File: src/rtl/data_mem_sequencer.sv
// Arbitrates CPU and debug access to a byte-wide data RAM, splitting B/H/W
// accesses into byte beats and returning RISC-V extended load data.
module data_mem_sequencer #(
   parameter int ADDRESS_WIDTH  = 32,
   parameter int DATA_WIDTH     = 32,
   parameter int RAM_ADDR_WIDTH = 8,
   parameter int FIXED_PRIORITY = 0
) (
   input  logic                      clk,
   input  logic                      rst,
   input  logic                      cpu_req_valid,
   output logic                      cpu_req_ready,
   input  logic                      cpu_we,
   input  logic [ADDRESS_WIDTH-1:0]  cpu_addr,
   input  logic [2:0]                cpu_funct3,
   input  logic [DATA_WIDTH-1:0]     cpu_wdata,
   output logic                      cpu_rsp_valid,
   output logic                      cpu_rsp_err,
   output logic [DATA_WIDTH-1:0]     cpu_rdata,
   input  logic                      dbg_req_valid,
   output logic                      dbg_req_ready,
   input  logic                      dbg_we,
   input  logic [ADDRESS_WIDTH-1:0]  dbg_addr,
   input  logic [2:0]                dbg_funct3,
   input  logic [DATA_WIDTH-1:0]     dbg_wdata,
   output logic                      dbg_rsp_valid,
   output logic                      dbg_rsp_err,
   output logic [DATA_WIDTH-1:0]     dbg_rdata,
   output logic                      ram_we,
   output logic [RAM_ADDR_WIDTH-1:0] ram_addr,
   output logic [7:0]                ram_wd,
   input  logic [7:0]                ram_rd,
   output logic                      busy
);

   typedef enum logic [1:0] {IDLE, XFER, RESP} state_t;

   state_t                    state, state_nxt;
   logic                      owner_dbg_q;
   logic                      we_q;
   logic                      err_q;
   logic [RAM_ADDR_WIDTH-1:0] base_q;
   logic [2:0]                funct3_q;
   logic [DATA_WIDTH-1:0]     wdata_q;
   logic [DATA_WIDTH-1:0]     rbuf_q;
   logic [1:0]                beat_q;
   logic [1:0]                last_beat_q;

   logic                      pick_dbg;
   logic                      accept;
   logic                      sel_we;
   logic                      sel_legal;
   logic [RAM_ADDR_WIDTH-1:0] sel_addr;
   logic [2:0]                sel_funct3;
   logic [DATA_WIDTH-1:0]     sel_wdata;
   logic [1:0]                sel_last_beat;
   logic [DATA_WIDTH-1:0]     load_ext;
   logic                      addr_hi_unused;

   assign addr_hi_unused = ^{cpu_addr[ADDRESS_WIDTH-1:RAM_ADDR_WIDTH],
                             dbg_addr[ADDRESS_WIDTH-1:RAM_ADDR_WIDTH]};

   function automatic logic funct3_legal(input logic we, input logic [2:0] f3);
      if (we)
         return (f3 == 3'b000) || (f3 == 3'b001) || (f3 == 3'b010);
      return (f3 != 3'b011) && (f3 != 3'b110) && (f3 != 3'b111);
   endfunction

   // owner_dbg_q doubles as the round-robin pointer: it names the last grant.
   always_comb begin
      if (cpu_req_valid && dbg_req_valid)
         pick_dbg = (FIXED_PRIORITY == 0) && !owner_dbg_q;
      else
         pick_dbg = dbg_req_valid;
      accept     = !rst && (state == IDLE) && (cpu_req_valid || dbg_req_valid);
      sel_we     = pick_dbg ? dbg_we : cpu_we;
      sel_addr   = pick_dbg ? dbg_addr[RAM_ADDR_WIDTH-1:0] : cpu_addr[RAM_ADDR_WIDTH-1:0];
      sel_funct3 = pick_dbg ? dbg_funct3 : cpu_funct3;
      sel_wdata  = pick_dbg ? dbg_wdata : cpu_wdata;
      sel_legal  = funct3_legal(sel_we, sel_funct3);
      case (sel_funct3[1:0])
         2'b00:   sel_last_beat = 2'd0;
         2'b01:   sel_last_beat = 2'd1;
         default: sel_last_beat = 2'd3;
      endcase
   end

   always_comb begin
      load_ext = '0;
      case (funct3_q)
         3'b000:  load_ext = {{24{rbuf_q[7]}}, rbuf_q[7:0]};
         3'b001:  load_ext = {{16{rbuf_q[15]}}, rbuf_q[15:0]};
         3'b010:  load_ext = rbuf_q;
         3'b100:  load_ext = {24'b0, rbuf_q[7:0]};
         3'b101:  load_ext = {16'b0, rbuf_q[15:0]};
         default: load_ext = '0;
      endcase
      if (we_q || err_q)
         load_ext = '0;
   end

   // Outputs are forced low while rst is high so an aborted transfer issues no further beat.
   always_comb begin
      state_nxt     = state;
      cpu_req_ready = 1'b0;
      dbg_req_ready = 1'b0;
      cpu_rsp_valid = 1'b0;
      cpu_rsp_err   = 1'b0;
      cpu_rdata     = '0;
      dbg_rsp_valid = 1'b0;
      dbg_rsp_err   = 1'b0;
      dbg_rdata     = '0;
      ram_we        = 1'b0;
      ram_addr      = '0;
      ram_wd        = '0;
      busy          = 1'b0;
      if (!rst) begin
         busy = (state != IDLE);
         case (state)
            IDLE: begin
               if (accept) begin
                  cpu_req_ready = !pick_dbg;
                  dbg_req_ready = pick_dbg;
                  state_nxt     = sel_legal ? XFER : RESP;
               end
            end
            XFER: begin
               ram_we   = we_q;
               ram_addr = base_q + RAM_ADDR_WIDTH'(beat_q);
               ram_wd   = we_q ? wdata_q[{beat_q, 3'b000} +: 8] : 8'h00;
               if (beat_q == last_beat_q)
                  state_nxt = RESP;
            end
            RESP: begin
               if (owner_dbg_q) begin
                  dbg_rsp_valid = 1'b1;
                  dbg_rsp_err   = err_q;
                  dbg_rdata     = load_ext;
               end else begin
                  cpu_rsp_valid = 1'b1;
                  cpu_rsp_err   = err_q;
                  cpu_rdata     = load_ext;
               end
               state_nxt = IDLE;
            end
            default: state_nxt = IDLE;
         endcase
      end
   end

   always_ff @(posedge clk) begin
      if (rst) begin
         state       <= IDLE;
         owner_dbg_q <= 1'b1;
         we_q        <= 1'b0;
         err_q       <= 1'b0;
         base_q      <= '0;
         funct3_q    <= '0;
         wdata_q     <= '0;
         rbuf_q      <= '0;
         beat_q      <= '0;
         last_beat_q <= '0;
      end else begin
         state <= state_nxt;
         if (accept) begin
            owner_dbg_q <= pick_dbg;
            we_q        <= sel_we;
            err_q       <= !sel_legal;
            base_q      <= sel_addr;
            funct3_q    <= sel_funct3;
            wdata_q     <= sel_wdata;
            last_beat_q <= sel_last_beat;
            beat_q      <= '0;
            rbuf_q      <= '0;
         end else if (state == XFER) begin
            if (!we_q)
               rbuf_q[{beat_q, 3'b000} +: 8] <= ram_rd;
            beat_q <= beat_q + 2'd1;
         end
      end
   end

endmodule

File: config.mk
export PLATFORM = asap7
export DESIGN_NAME = data_mem_sequencer
export DESIGN_NICKNAME = d
export VERILOG_FILES = /design/src/rtl/data_mem_sequencer.sv
export SDC_FILE = /design/constraint.sdc
export NUM_CORES = 1
export LEC_CHECK = 0
export BUFFER_PORTS_ARGS = -buffer_cell BUFx4_ASAP7_75t_R
export CAP_MARGIN = 20
export CORE_MARGIN = 3
export CORE_UTILIZATION = 30
export CORNER = TC
export DETAILED_ROUTE_END_ITERATION = 12
export HOLD_SLACK_MARGIN = 6.0
export PLACE_DENSITY_LB_ADDON = 0.15
export SLEW_MARGIN = 10
export SYNTH_ARGS = -nofsm -noshare
export SYNTH_HDL_FRONTEND = slang
export SYNTH_SLANG_ARGS = --single-unit
File: constraint.sdc
# times in ps, capacitances in fF
create_clock -name clk -period 731 [get_ports clk]
set_clock_uncertainty 20 [all_clocks]
set_input_delay 73.1 -clock clk [delete_from_list [all_inputs] [get_ports clk]]
set_output_delay 73.1 -clock clk [all_outputs]
set_load 5 [all_outputs]
==> results of run 1 <==
final timing paths:
check / endpoint / slack (ps) / depth (start not counted)
min: rbuf_q[29] / 27 / 2
max: ram_addr[7] / 206 / 8
max reg2reg: wdata_q[31] / 363 / 4
min reg2reg: err_q / 41 / 1
placed cells by master, fill, tap and decap left out, types with 19 or more instances in the layout:
master    Yosys  final
BUFx4         0    196
AND2x4       20     20
AND2x2       84     84
OR3x1        22     22
AO21x1       29     29
NAND2x1      78     78
OA21x2       24     24
INVx1        33     33
OAI21x1      19     19
NOR2x1       30     30
OA211x2      96     96
DFFHQNx1     83     83
layer usage:
layer | part of all wire (%) | up-vias | GRT usage [%]
M1 | - | 2389 | -
M3 | 42 | 319 | 9.905
M6 | 0 | 2 | 0
M7 | 0 | - | 0
M4 | 14 | 90 | 4.202
M2 | 36 | 3152 | 10.98
M5 | 7.2 | 2 | 2.624
flip-flops by register name, summed over array words and instances, names as in the netlist:
register / flops
base_q: 8
state: 2
owner_dbg_q: 1
we_q: 1
rbuf_q: 32
funct3_q: 2
wdata_q: 32
beat_q: 2
last_beat_q: 2
err_q: 1
cell families after synthesis:
| kind of cell | share of synthesized area [%] |
|---|---|
| buf+inv | 8.384 |
| compound gates | 25.50 |
| xor+xnor | 1.474 |
| fa+ha+maj | 0.2680 |
| flops | 31.78 |
| simple gates | 32.60 |
metrics by stage:
stage	hold WS, ps	area (sq um)	setup WS, ps	total power [mW]	instances
5_1_grt	21.77	95.98	185.5	0.3980	886
6_report	26.69	95.98	205.9	0.3837	886
4_1_cts	23.48	95.98	197.8	0.3871	886
2_1_floorplan	38.23	76.17	312.4	0.2817	614
3_3_place_gp	41.96	94.27	276.0	0.3049	870
3_5_place_dp	42.68	94.27	275.3	0.3058	870
area by class of cell:
cell class | instances | area, sq um
sequential | 83 | 24.20
clock buffer | 10 | 1.123
tap | 116 | 3.383
clock inverter | 6 | 0.5832
inverter | 34 | 1.589
timing repair buffer | 192 | 19.52
fill | 1269 | 152.6
multi-input combinational | 445 | 45.58
power by group:
group	leakage, nW	total (mW)	internal [mW]	switching (mW)
logic	80.6	0.126	0.0644	0.0618
registers	18.6	0.172	0.158	0.0145
clock network	2.10	0.0852	0.0328	0.0524
total	101	0.384	0.255	0.129
==> reports/metrics.yaml, run 1 <==
status: "complete, no violations"
num_rows: 58
io_pins: 236
clock_sinks: 83
antenna_violating_nets_post_route: 0
core_area_sq_um: 248.6
critical_path.cell_chain: "OR2x2 -> FAx1 -> INVx1 -> OR3x1 -> OR4x1 -> XOR2x2 -> AND2x2 -> BUFx4"
crit_path_top_delay_cell: "DFFHQNx1"
via_count_of_the_routed_design: 5954
h_tree_lvls: 3
grt_overflow_total: 0
crit_path_start: "beat_q[0]"
final_net_count: 914
place.gp.congestion: 0.5128
groute.usage.overall_pct: 5.598
f_max_mhz: 1905
cts_hold_buffers: 0
worstSetupPathType: "register to primary output"
clkLatencyLatePin_ps: 65
die_y_um: 21.93
synthesis.yosys.warnings: 1
first_global_vias: 5528
synth-seq-area-share_pct: 31.78
first_iteration_detailed_routing_drc_count: 131
yosys_register_bits: 83
floorplan.die_area_sq_um: 481.1
ratio_of_cells_with_drive_above_1_in_the_final_layout_pct: 59.09
vdd_ir_drop_max_mv: 0.9704
grt_setup_unrepaired: "no"
synth.most_common_cell: "OA211x2"
cts.repair_timing.setup_buffer_count: 0
post-route-util_pct: 38.61
worst_hold_startpoint: "ram_rd[5]"
power_leakage_nw: 101.2
m3RoutedLength_um: 958
synth.cell_area_sq_um: 76.17
vias_per_cell: 6.720
synthesis.nets: 763
floorplan.initialDensity_pct: 30.64
yosys.area.top_type_share_pct: 31.78
final_hold_viol_count: 0
grt_max_degree: 52
timing.critical_path.to_type: "primary output"
grt_pass1_wl_um: 3347
postCtsResizedCells: 0
cp_max_fo: 15
tritoncts: "built"
cts_buffer_depth: 2
finalSetupTns_ps: 0
max_slew_margin_pct: 28.60
layout_overhead_on_the_synthesized_area_pct: 26.01
clk_transition_reported_paths_ps: 30
async_flop_share_pct: 0
library_cells_used_by_synthesis: 33
pwr_density_cell_nw_per_um2: 3998
final_period_minus_worst_setup_slack_ps: 525.1
hold_path.class: "primary input to register"
netlist_top_cells_count: "96 x OA211x2, 84 x AND2x2, 83 x DFFHQNx1, 78 x NAND2x1, 33 x INVx1"
cts_buffers: 9
cpLargestDelayFamily: "simple AND/OR/NAND/NOR gates"
maxCapViolations: 0
cpPeakStageDelay_ps: 95
netlist.top_cell.by_area: "DFFHQNx1"
synthesis.area_per_instance_sq_um: 0.1240
die_w_um: 21.93
worst-endpoint-required_ps: 638
synth-main-ff-cell: "DFFHQNx1"
final.period_utilization_pct: 71.83
drt_wl_total_um: 2293
post_drt_wl_per_cell_um: 2.588
drt_pre_antenna_iters: 4
antenna_cells_inserted: 0
clk_root_buffer_cell: "BUFx4"
hpwlAfterDp_um: 1879
timing_max_transition_violations_final: 0
number_of_instances_in_the_synthesized_netlist: 614
numPortBuffers: 187
setup-violations-final: 0
worstMarginPinSlew_ps: 228.5
critPathArrivalTime_ps: 432
drc: 0
crit_buf_inv: 2
crit_path_start_kind: "register"
routedLengthm2_um: 836
timing.rr.start: "state[0]"
route.m4.wl_um: 332
netlist_top_cells_area: "DFFHQNx1 32%, OA211x2 15%, AND2x2 9.6%, NAND2x1 9.0%, AND2x4 3.8%"
No activity file was read; power rests on OpenSTA's default activity.
==> run 2, diff against run 1 <==
==> constraint.sdc (replaced) <==
# times in ps, capacitances in fF
create_clock -name clk -period 530 [get_ports clk]
set_clock_uncertainty 20 [all_clocks]
set_input_delay 53 -clock clk [delete_from_list [all_inputs] [get_ports clk]]
set_output_delay 53 -clock clk [all_outputs]
set_load 5 [all_outputs]
==> run 2 against run 1 <==
Core utilization is 0.65 points higher. Sequential power is 38% higher. Global-route usage is 0.054 points higher. Register-to-register slack worse by 180 ps. Largest power group unchanged. Clock-buffer cell count is 3 higher. First-iteration DRC count is 27% higher. Power is 50% higher. Clock power is 88% higher. Critical path depth is 1 higher. Design area is 1.7% higher. Sequential share of layout area is 0.41 points lower. Critical endpoint unchanged. Routed wire length is 0.31% higher.
==> reports/metrics.yaml, run 2 (synthesized netlist as in run 1, its figures left out) <==
timing.rr.start: "state[0]"
groute.usage.overall_pct: 5.652  # +0.054 points
final_common_cell: "BUFx4"
via_count_of_the_routed_design: 5945  # -0.15%
core_area_sq_um: 248.6  # unchanged
drt_wl_total_um: 2300  # +0.31%
worstSetupPathType: "register to primary output"
num_rows: 58  # unchanged
place.gp.congestion: 0.5161  # +0.64%
first_iteration_detailed_routing_drc_count: 166  # +27%
vdd_ir_drop_max_mv: 1.711  # +76%
cts_buffer_depth: 2  # unchanged
drc: 0  # unchanged
f_max_mhz: 2080
crit_path_start_kind: "register"
maxCapViolations: 0  # unchanged
reg2reg_setup_slack_ps: 186  # -177 ps
post_dp_cell_area_sq_um: 94.45  # +0.19%
dpl_worst_slack_ps: 120.8  # -154.6 ps
critPathCapture: "ram_addr[7]"
layout_overhead_on_the_synthesized_area_pct: 28.12
finalSetupTns_ps: 0  # unchanged
die_y_um: 21.93  # unchanged
layout_common_cells: "196 x BUFx4, 96 x OA211x2, 84 x AND2x2"
timing.critical_path.to_type: "primary output"
timing_max_transition_violations_final: 0  # unchanged
h_tree_lvls: 3  # unchanged
cpLargestDelayFamily: "simple AND/OR/NAND/NOR gates"
crit_path_start: "beat_q[0]"
worst-path-stages: 9  # +1
finish.cell_count_without_fillers: 896  # +1.1%
min_delay_path_depth: 3  # +1
critPathArrivalTime_ps: 408  # -24 ps
routedLengthm2_um: 845  # +1.1%
cpPeakStageDelay_ps: 52  # -43 ps
power_leakage_nw: 103.6  # +2.4%
antenna_cells_inserted: 0  # unchanged
first_global_vias: 5687  # +2.9%
numPortBuffers: 187  # unchanged
post_drt_wl_per_cell_um: 2.567  # -0.81%
crit_buf_inv: 3  # +1
cts_buffers: 9  # unchanged
postCtsResizedCells: 0  # unchanged
grt_overflow_total: 0  # unchanged
finalWorstSetupSlack_ps: 49.14  # -156.8 ps
crit_path_top_delay_cell: "DFFHQNx1"
final_period_minus_worst_setup_slack_ps: 480.9
floorplan.initialDensity_pct: 30.64  # unchanged
layout.cell_area.non_filler_sq_um: 97.58  # +1.7%
route.m4.wl_um: 317  # -4.5%
drt_pre_antenna_iters: 4  # unchanged
report.power.total_mw: 0.5738  # +50%
critical_path.cell_chain: "BUFx3 -> OR2x2 -> FAx1 -> INVx1 -> OR3x1 -> OR4x1 -> XOR2x2 -> AND2x2 -> BUFx4"
floorplan.die_area_sq_um: 481.1  # unchanged
io_pins: 236  # unchanged
clkLatencyLatePin_ps: 65  # about the same
m3RoutedLength_um: 956  # -0.21%
vias_per_cell: 6.635  # -1.3%
placed_cells_incl_taps: 872  # +0.23%
clk_root_buffer_cell: "BUFx4"
grt_setup_unrepaired: "no"
worst_r2r_endpoint: "wdata_q[31]"
cp_max_fo: 15  # unchanged
max_slew_margin_pct: 31.87  # +3.3 points
worstMarginPinSlew_ps: 218.0  # -10.44 ps
grt_max_degree: 69  # +33%
final_net_count: 924  # +1.1%
setup-violations-final: 0  # unchanged
status: "complete, no violations"
worst-endpoint-required_ps: 457  # -181 ps
post-route-util_pct: 39.25  # +0.65 points
clk_transition_reported_paths_ps: 29  # about the same
die_w_um: 21.93  # unchanged
hold_path.class: "primary input to register"
worst_r2r_path_depth: 4  # unchanged
antenna_violating_nets_post_route: 0  # unchanged
clock_sinks: 83  # unchanged
cts.repair_timing.setup_buffer_count: 0  # unchanged
finalHoldWorstSlack_ps: 21.60  # -5.088 ps
hpwlAfterDp_um: 1870  # -0.46%
ratio_of_cells_with_drive_above_1_in_the_final_layout_pct: 59.62  # +0.52 points
pwr_density_cell_nw_per_um2: 5880  # +47%
final.period_utilization_pct: 90.73
fillerInstances: 1230  # -3.1%
tritoncts: "built"
reg.largest.list: "rbuf_q: 32 flops, wdata_q: 32 flops, base_q: 8 flops"
final_hold_viol_count: 0  # unchanged
grt_pass1_wl_um: 3394  # +1.4%
-- run 2: worst min path at each step --
stage / startpoint / end / slack (ps)
global placement: err_q / err_q / 42
floorplan: err_q / err_q / 38
finish: cpu_addr[5] / base_q[5] / 22
global route: cpu_wdata[5] / wdata_q[5] / 16
detailed placement: err_q / err_q / 42
CTS: ram_rd[7] / rbuf_q[15] / 7
-- run 2: area by class of cell --
cell class | count | area (sq um) | area share (%)
flip-flops and latches | 83 | 24.20 | 24.80
clock inverters | 3 | 0.3499 | 0.3586
repair buffers | 202 | 20.28 | 20.78
inverters | 34 | 1.589 | 1.629
multi-input cells | 445 | 45.58 | 46.71
well taps | 116 | 3.383 | 3.466
clock buffers | 13 | 2.202 | 2.256
-- run 2: where the power goes --
group | internal [mW] | switching (mW)
sequential | 0.217 | 0.0195
combinational | 0.0907 | 0.0862
clock | 0.0878 | 0.0721
total | 0.396 | 0.178
-- run 2: what timing repair did --
item,in CTS,in global routing
hold endpoints to repair,23,4
hold buffers,7,1
setup endpoints to repair,0,0
-- run 2: routing by layer --
layer,global-route usage [%],vias up,share of wire (%)
M1,-,2409,-
M2,11.26,3151,37
M3,9.850,291,42
M4,4.034,94,14
M5,2.870,0,7.8
M6,0,0,0
M7,0,-,0
-- run 2: worst register-to-register path: cells and delay by family (launching register included) --
| family | cells | stage delay [ps] |
|---|---|---|
| AO/OA/AOI/OAI | 1 | 37 |
| buffers and inverters | 1 | 67 |
| AND/OR/NAND/NOR | 2 | 112 |
| flip-flops | 1 | 104 |
==> run 3, diff against run 2 <==
--- a/config.mk
+++ b/config.mk
@@ -5,6 +5,7 @@
 export SDC_FILE = /design/constraint.sdc
 export NUM_CORES = 1
 export LEC_CHECK = 0
+export ABC_CLOCK_PERIOD_IN_PS = 530
 export BUFFER_PORTS_ARGS = -buffer_cell BUFx4_ASAP7_75t_R
 export CAP_MARGIN = 20
 export CORE_MARGIN = 3
@@ -12,7 +13,7 @@
 export CORNER = TC
 export DETAILED_ROUTE_END_ITERATION = 12
 export HOLD_SLACK_MARGIN = 6.0
-export PLACE_DENSITY_LB_ADDON = 0.15
+export PLACE_DENSITY = 0.58
 export SLEW_MARGIN = 10
 export SYNTH_ARGS = -nofsm -noshare
 export SYNTH_HDL_FRONTEND = slang
==> run 3 against run 2 <==
Setup slack better by 16 ps. Power down 5.0%. First-iteration DRC count down 27%. Critical endpoint unchanged. Largest cell class unchanged. Largest power group unchanged.
==> reports/metrics.yaml, run 3 (synthesized netlist as in run 1, its figures left out) <==
crit_path_start_kind: "register"
max_slew_margin_pct: 49.71  # +18 points
core_area_sq_um: 248.6  # unchanged
ratio_of_cells_with_drive_above_1_in_the_final_layout_pct: 59.62  # unchanged
layout_common_cells: "196 x BUFx4, 96 x OA211x2, 84 x AND2x2"
multiInputGateArea_sq_um: 45.58  # unchanged
grt_setup_unrepaired: "no"
floorplan.initialDensity_pct: 30.64  # unchanged
layout_overhead_on_the_synthesized_area_pct: 27.70
antenna_cells_inserted: 0  # unchanged
drt_wl_total_um: 2294  # -0.26%
clock_sinks: 83  # unchanged
antenna_violating_nets_post_route: 0  # unchanged
tritoncts: "built"
io_pins: 236  # unchanged
routedLengthm2_um: 864  # +2.2%
place.gp.congestion: 0.5201  # +0.78%
cpLargestDelayFamily: "simple AND/OR/NAND/NOR gates"
h_tree_lvls: 3  # unchanged
via_count_of_the_routed_design: 5936  # -0.15%
cpPeakStageDelay_ps: 67  # +14 ps
power_frac_comb_pct: 32.3  # +1.5 points
status: "complete, no violations"
drt_pre_antenna_iters: 4  # unchanged
grt_overflow_total: 0  # unchanged
hpwlAfterDp_um: 1821  # -2.6%
first_iteration_detailed_routing_drc_count: 121  # -27%
f_max_mhz: 2150  # +3.4%
final.period_utilization_pct: 87.77  # -3.0 points
final_common_cell: "BUFx4"
intPower_mw: 0.3653  # -7.7%
drc: 0  # unchanged
worstSetupPathType: "register to primary output"
area.sequential_sq_um: 24.20  # unchanged
critPathArrivalTime_ps: 392  # -16 ps
route.m4.wl_um: 392  # +24%
post-route-util_pct: 39.12  # -0.13 points
clkLatencyLatePin_ps: 66  # about the same
total_switching_power_mw: 0.1799  # +1.2%
power.sequential.fraction_pct: 43.5  # +2.2 points
grt_max_degree: 51  # -26%
maxCapViolations: 0  # unchanged
critical_path.cell_chain: "OR2x2 -> FAx1 -> INVx1 -> OR3x1 -> OR4x1 -> XOR2x2 -> AND2x2 -> BUFx4"
clk_root_buffer_cell: "BUFx4"
hold_path.class: "primary input to register"
floorplan.die_area_sq_um: 481.1  # unchanged
num_rows: 58  # unchanged
grt_pass1_wl_um: 3354  # -1.2%
setup-violations-final: 0  # unchanged
final_net_count: 924  # unchanged
timing_max_transition_violations_final: 0  # unchanged
post_drt_wl_per_cell_um: 2.560  # -0.26%
cts_hold_buffers: 8  # +1
crit_path_top_delay_cell: "DFFHQNx1"
finalSetupTns_ps: 0  # unchanged
numPortBuffers: 187  # unchanged
reg.largest.list: "rbuf_q: 32 flops, wdata_q: 32 flops, base_q: 8 flops"
die_w_um: 21.93  # unchanged
vdd_ir_drop_max_mv: 1.262  # -26%
timing.critical_path.to_type: "primary output"
final_period_minus_worst_setup_slack_ps: 465.2  # -15.69 ps
final_hold_viol_count: 0  # unchanged
cp_max_fo: 5  # -10
sw_frac_of_total_pct: 32.99  # +2.0 points
clk_transition_reported_paths_ps: 31  # +3 ps
clock_power_share_pct: 24.3  # -3.6 points
die_y_um: 21.93  # unchanged
m3RoutedLength_um: 872  # -8.8%
worst-endpoint-required_ps: 457  # about the same
first_global_vias: 5435  # -4.4%
pwr_density_cell_nw_per_um2: 5606  # -4.7%
fillerInstances: 1254  # +2.0%
finalHoldWorstSlack_ps: 18.20  # -3.398 ps
power_leakage_nw: 102.7  # -0.92%
cts.repair_timing.setup_buffer_count: 0  # unchanged
worstMarginPinSlew_ps: 160.9  # -57.09 ps
cts_buffer_depth: 2  # unchanged
postCtsResizedCells: 0  # unchanged
crit_buf_inv: 2  # -1
vias_per_cell: 6.625  # -0.15%
cts_buffers: 9  # unchanged
groute.usage.overall_pct: 5.632  # -0.020 points
[run 3: cell types whose count changed in the layout (fill, tap and decap cells not counted)]
cell	before	now
INVx6	3	2
BUFx6f	0	1
BUFx24	2	1
CKINVDCx5p33	0	1
BUFx4f	0	1
BUFx3	7	6
BUFx10	2	0
INVx3	0	2
[run 3: layout make-up]
cell class | instances | share of cell area, %
Multi-Input combinational cell | 445 | 46.86
Sequential cell | 83 | 24.88
Timing Repair Buffer | 202 | 20.91
Tap cell | 116 | 3.478
Inverter | 34 | 1.634
Clock buffer | 11 | 1.514
Clock inverter | 5 | 0.7195
[run 3: power groups by stage]
stage,Combinational [mW],Sequential [mW],Clock (mW)
5_1_grt,0.187,0.239,0.140
4_1_cts,0.178,0.237,0.134
3_5_place_dp,0.177,0.245,0
3_3_place_gp,0.176,0.245,0
6_report,0.176,0.237,0.132
2_1_floorplan,0.149,0.240,0
[run 3: metrics by stage]
step	cell area, sq um	total power [mW]	setup slack [ps]	instances
2_1_floorplan	76.17	0.3886	131.5	614
3_3_place_gp	94.51	0.4215	142.9	872
3_5_place_dp	94.51	0.4221	140.3	872
4_1_cts	97.26	0.5494	61.55	896
5_1_grt	97.26	0.5654	48.14	896
6_report	97.26	0.5453	64.83	896
[run 3: final timing paths]
path / start / endpoint / slack, ps / cells past startpoint
hold / removal: cpu_addr[6] / base_q[6] / 18 / 3
hold reg to reg: err_q / err_q / 41 / 1
setup / recovery: base_q[0] / ram_addr[7] / 65 / 8
setup reg to reg: owner_dbg_q / wdata_q[17] / 187 / 5
[run 3: metal layers]
layer  global-route usage [%]  part of all wire, %
M2                      11.47                   38
M3                      8.892                   38
M4                      5.020                   17
M5                      2.780                  7.2
M6                          0                    0
M7                          0                    0
[run 3: worst register-to-register path, stage by stage (launching register included)]
cell	delay, ps
DFFHQNx1	92
OAI21x1	62
BUFx3	56
AND2x2	58
OR3x1	17
OA211x2	27
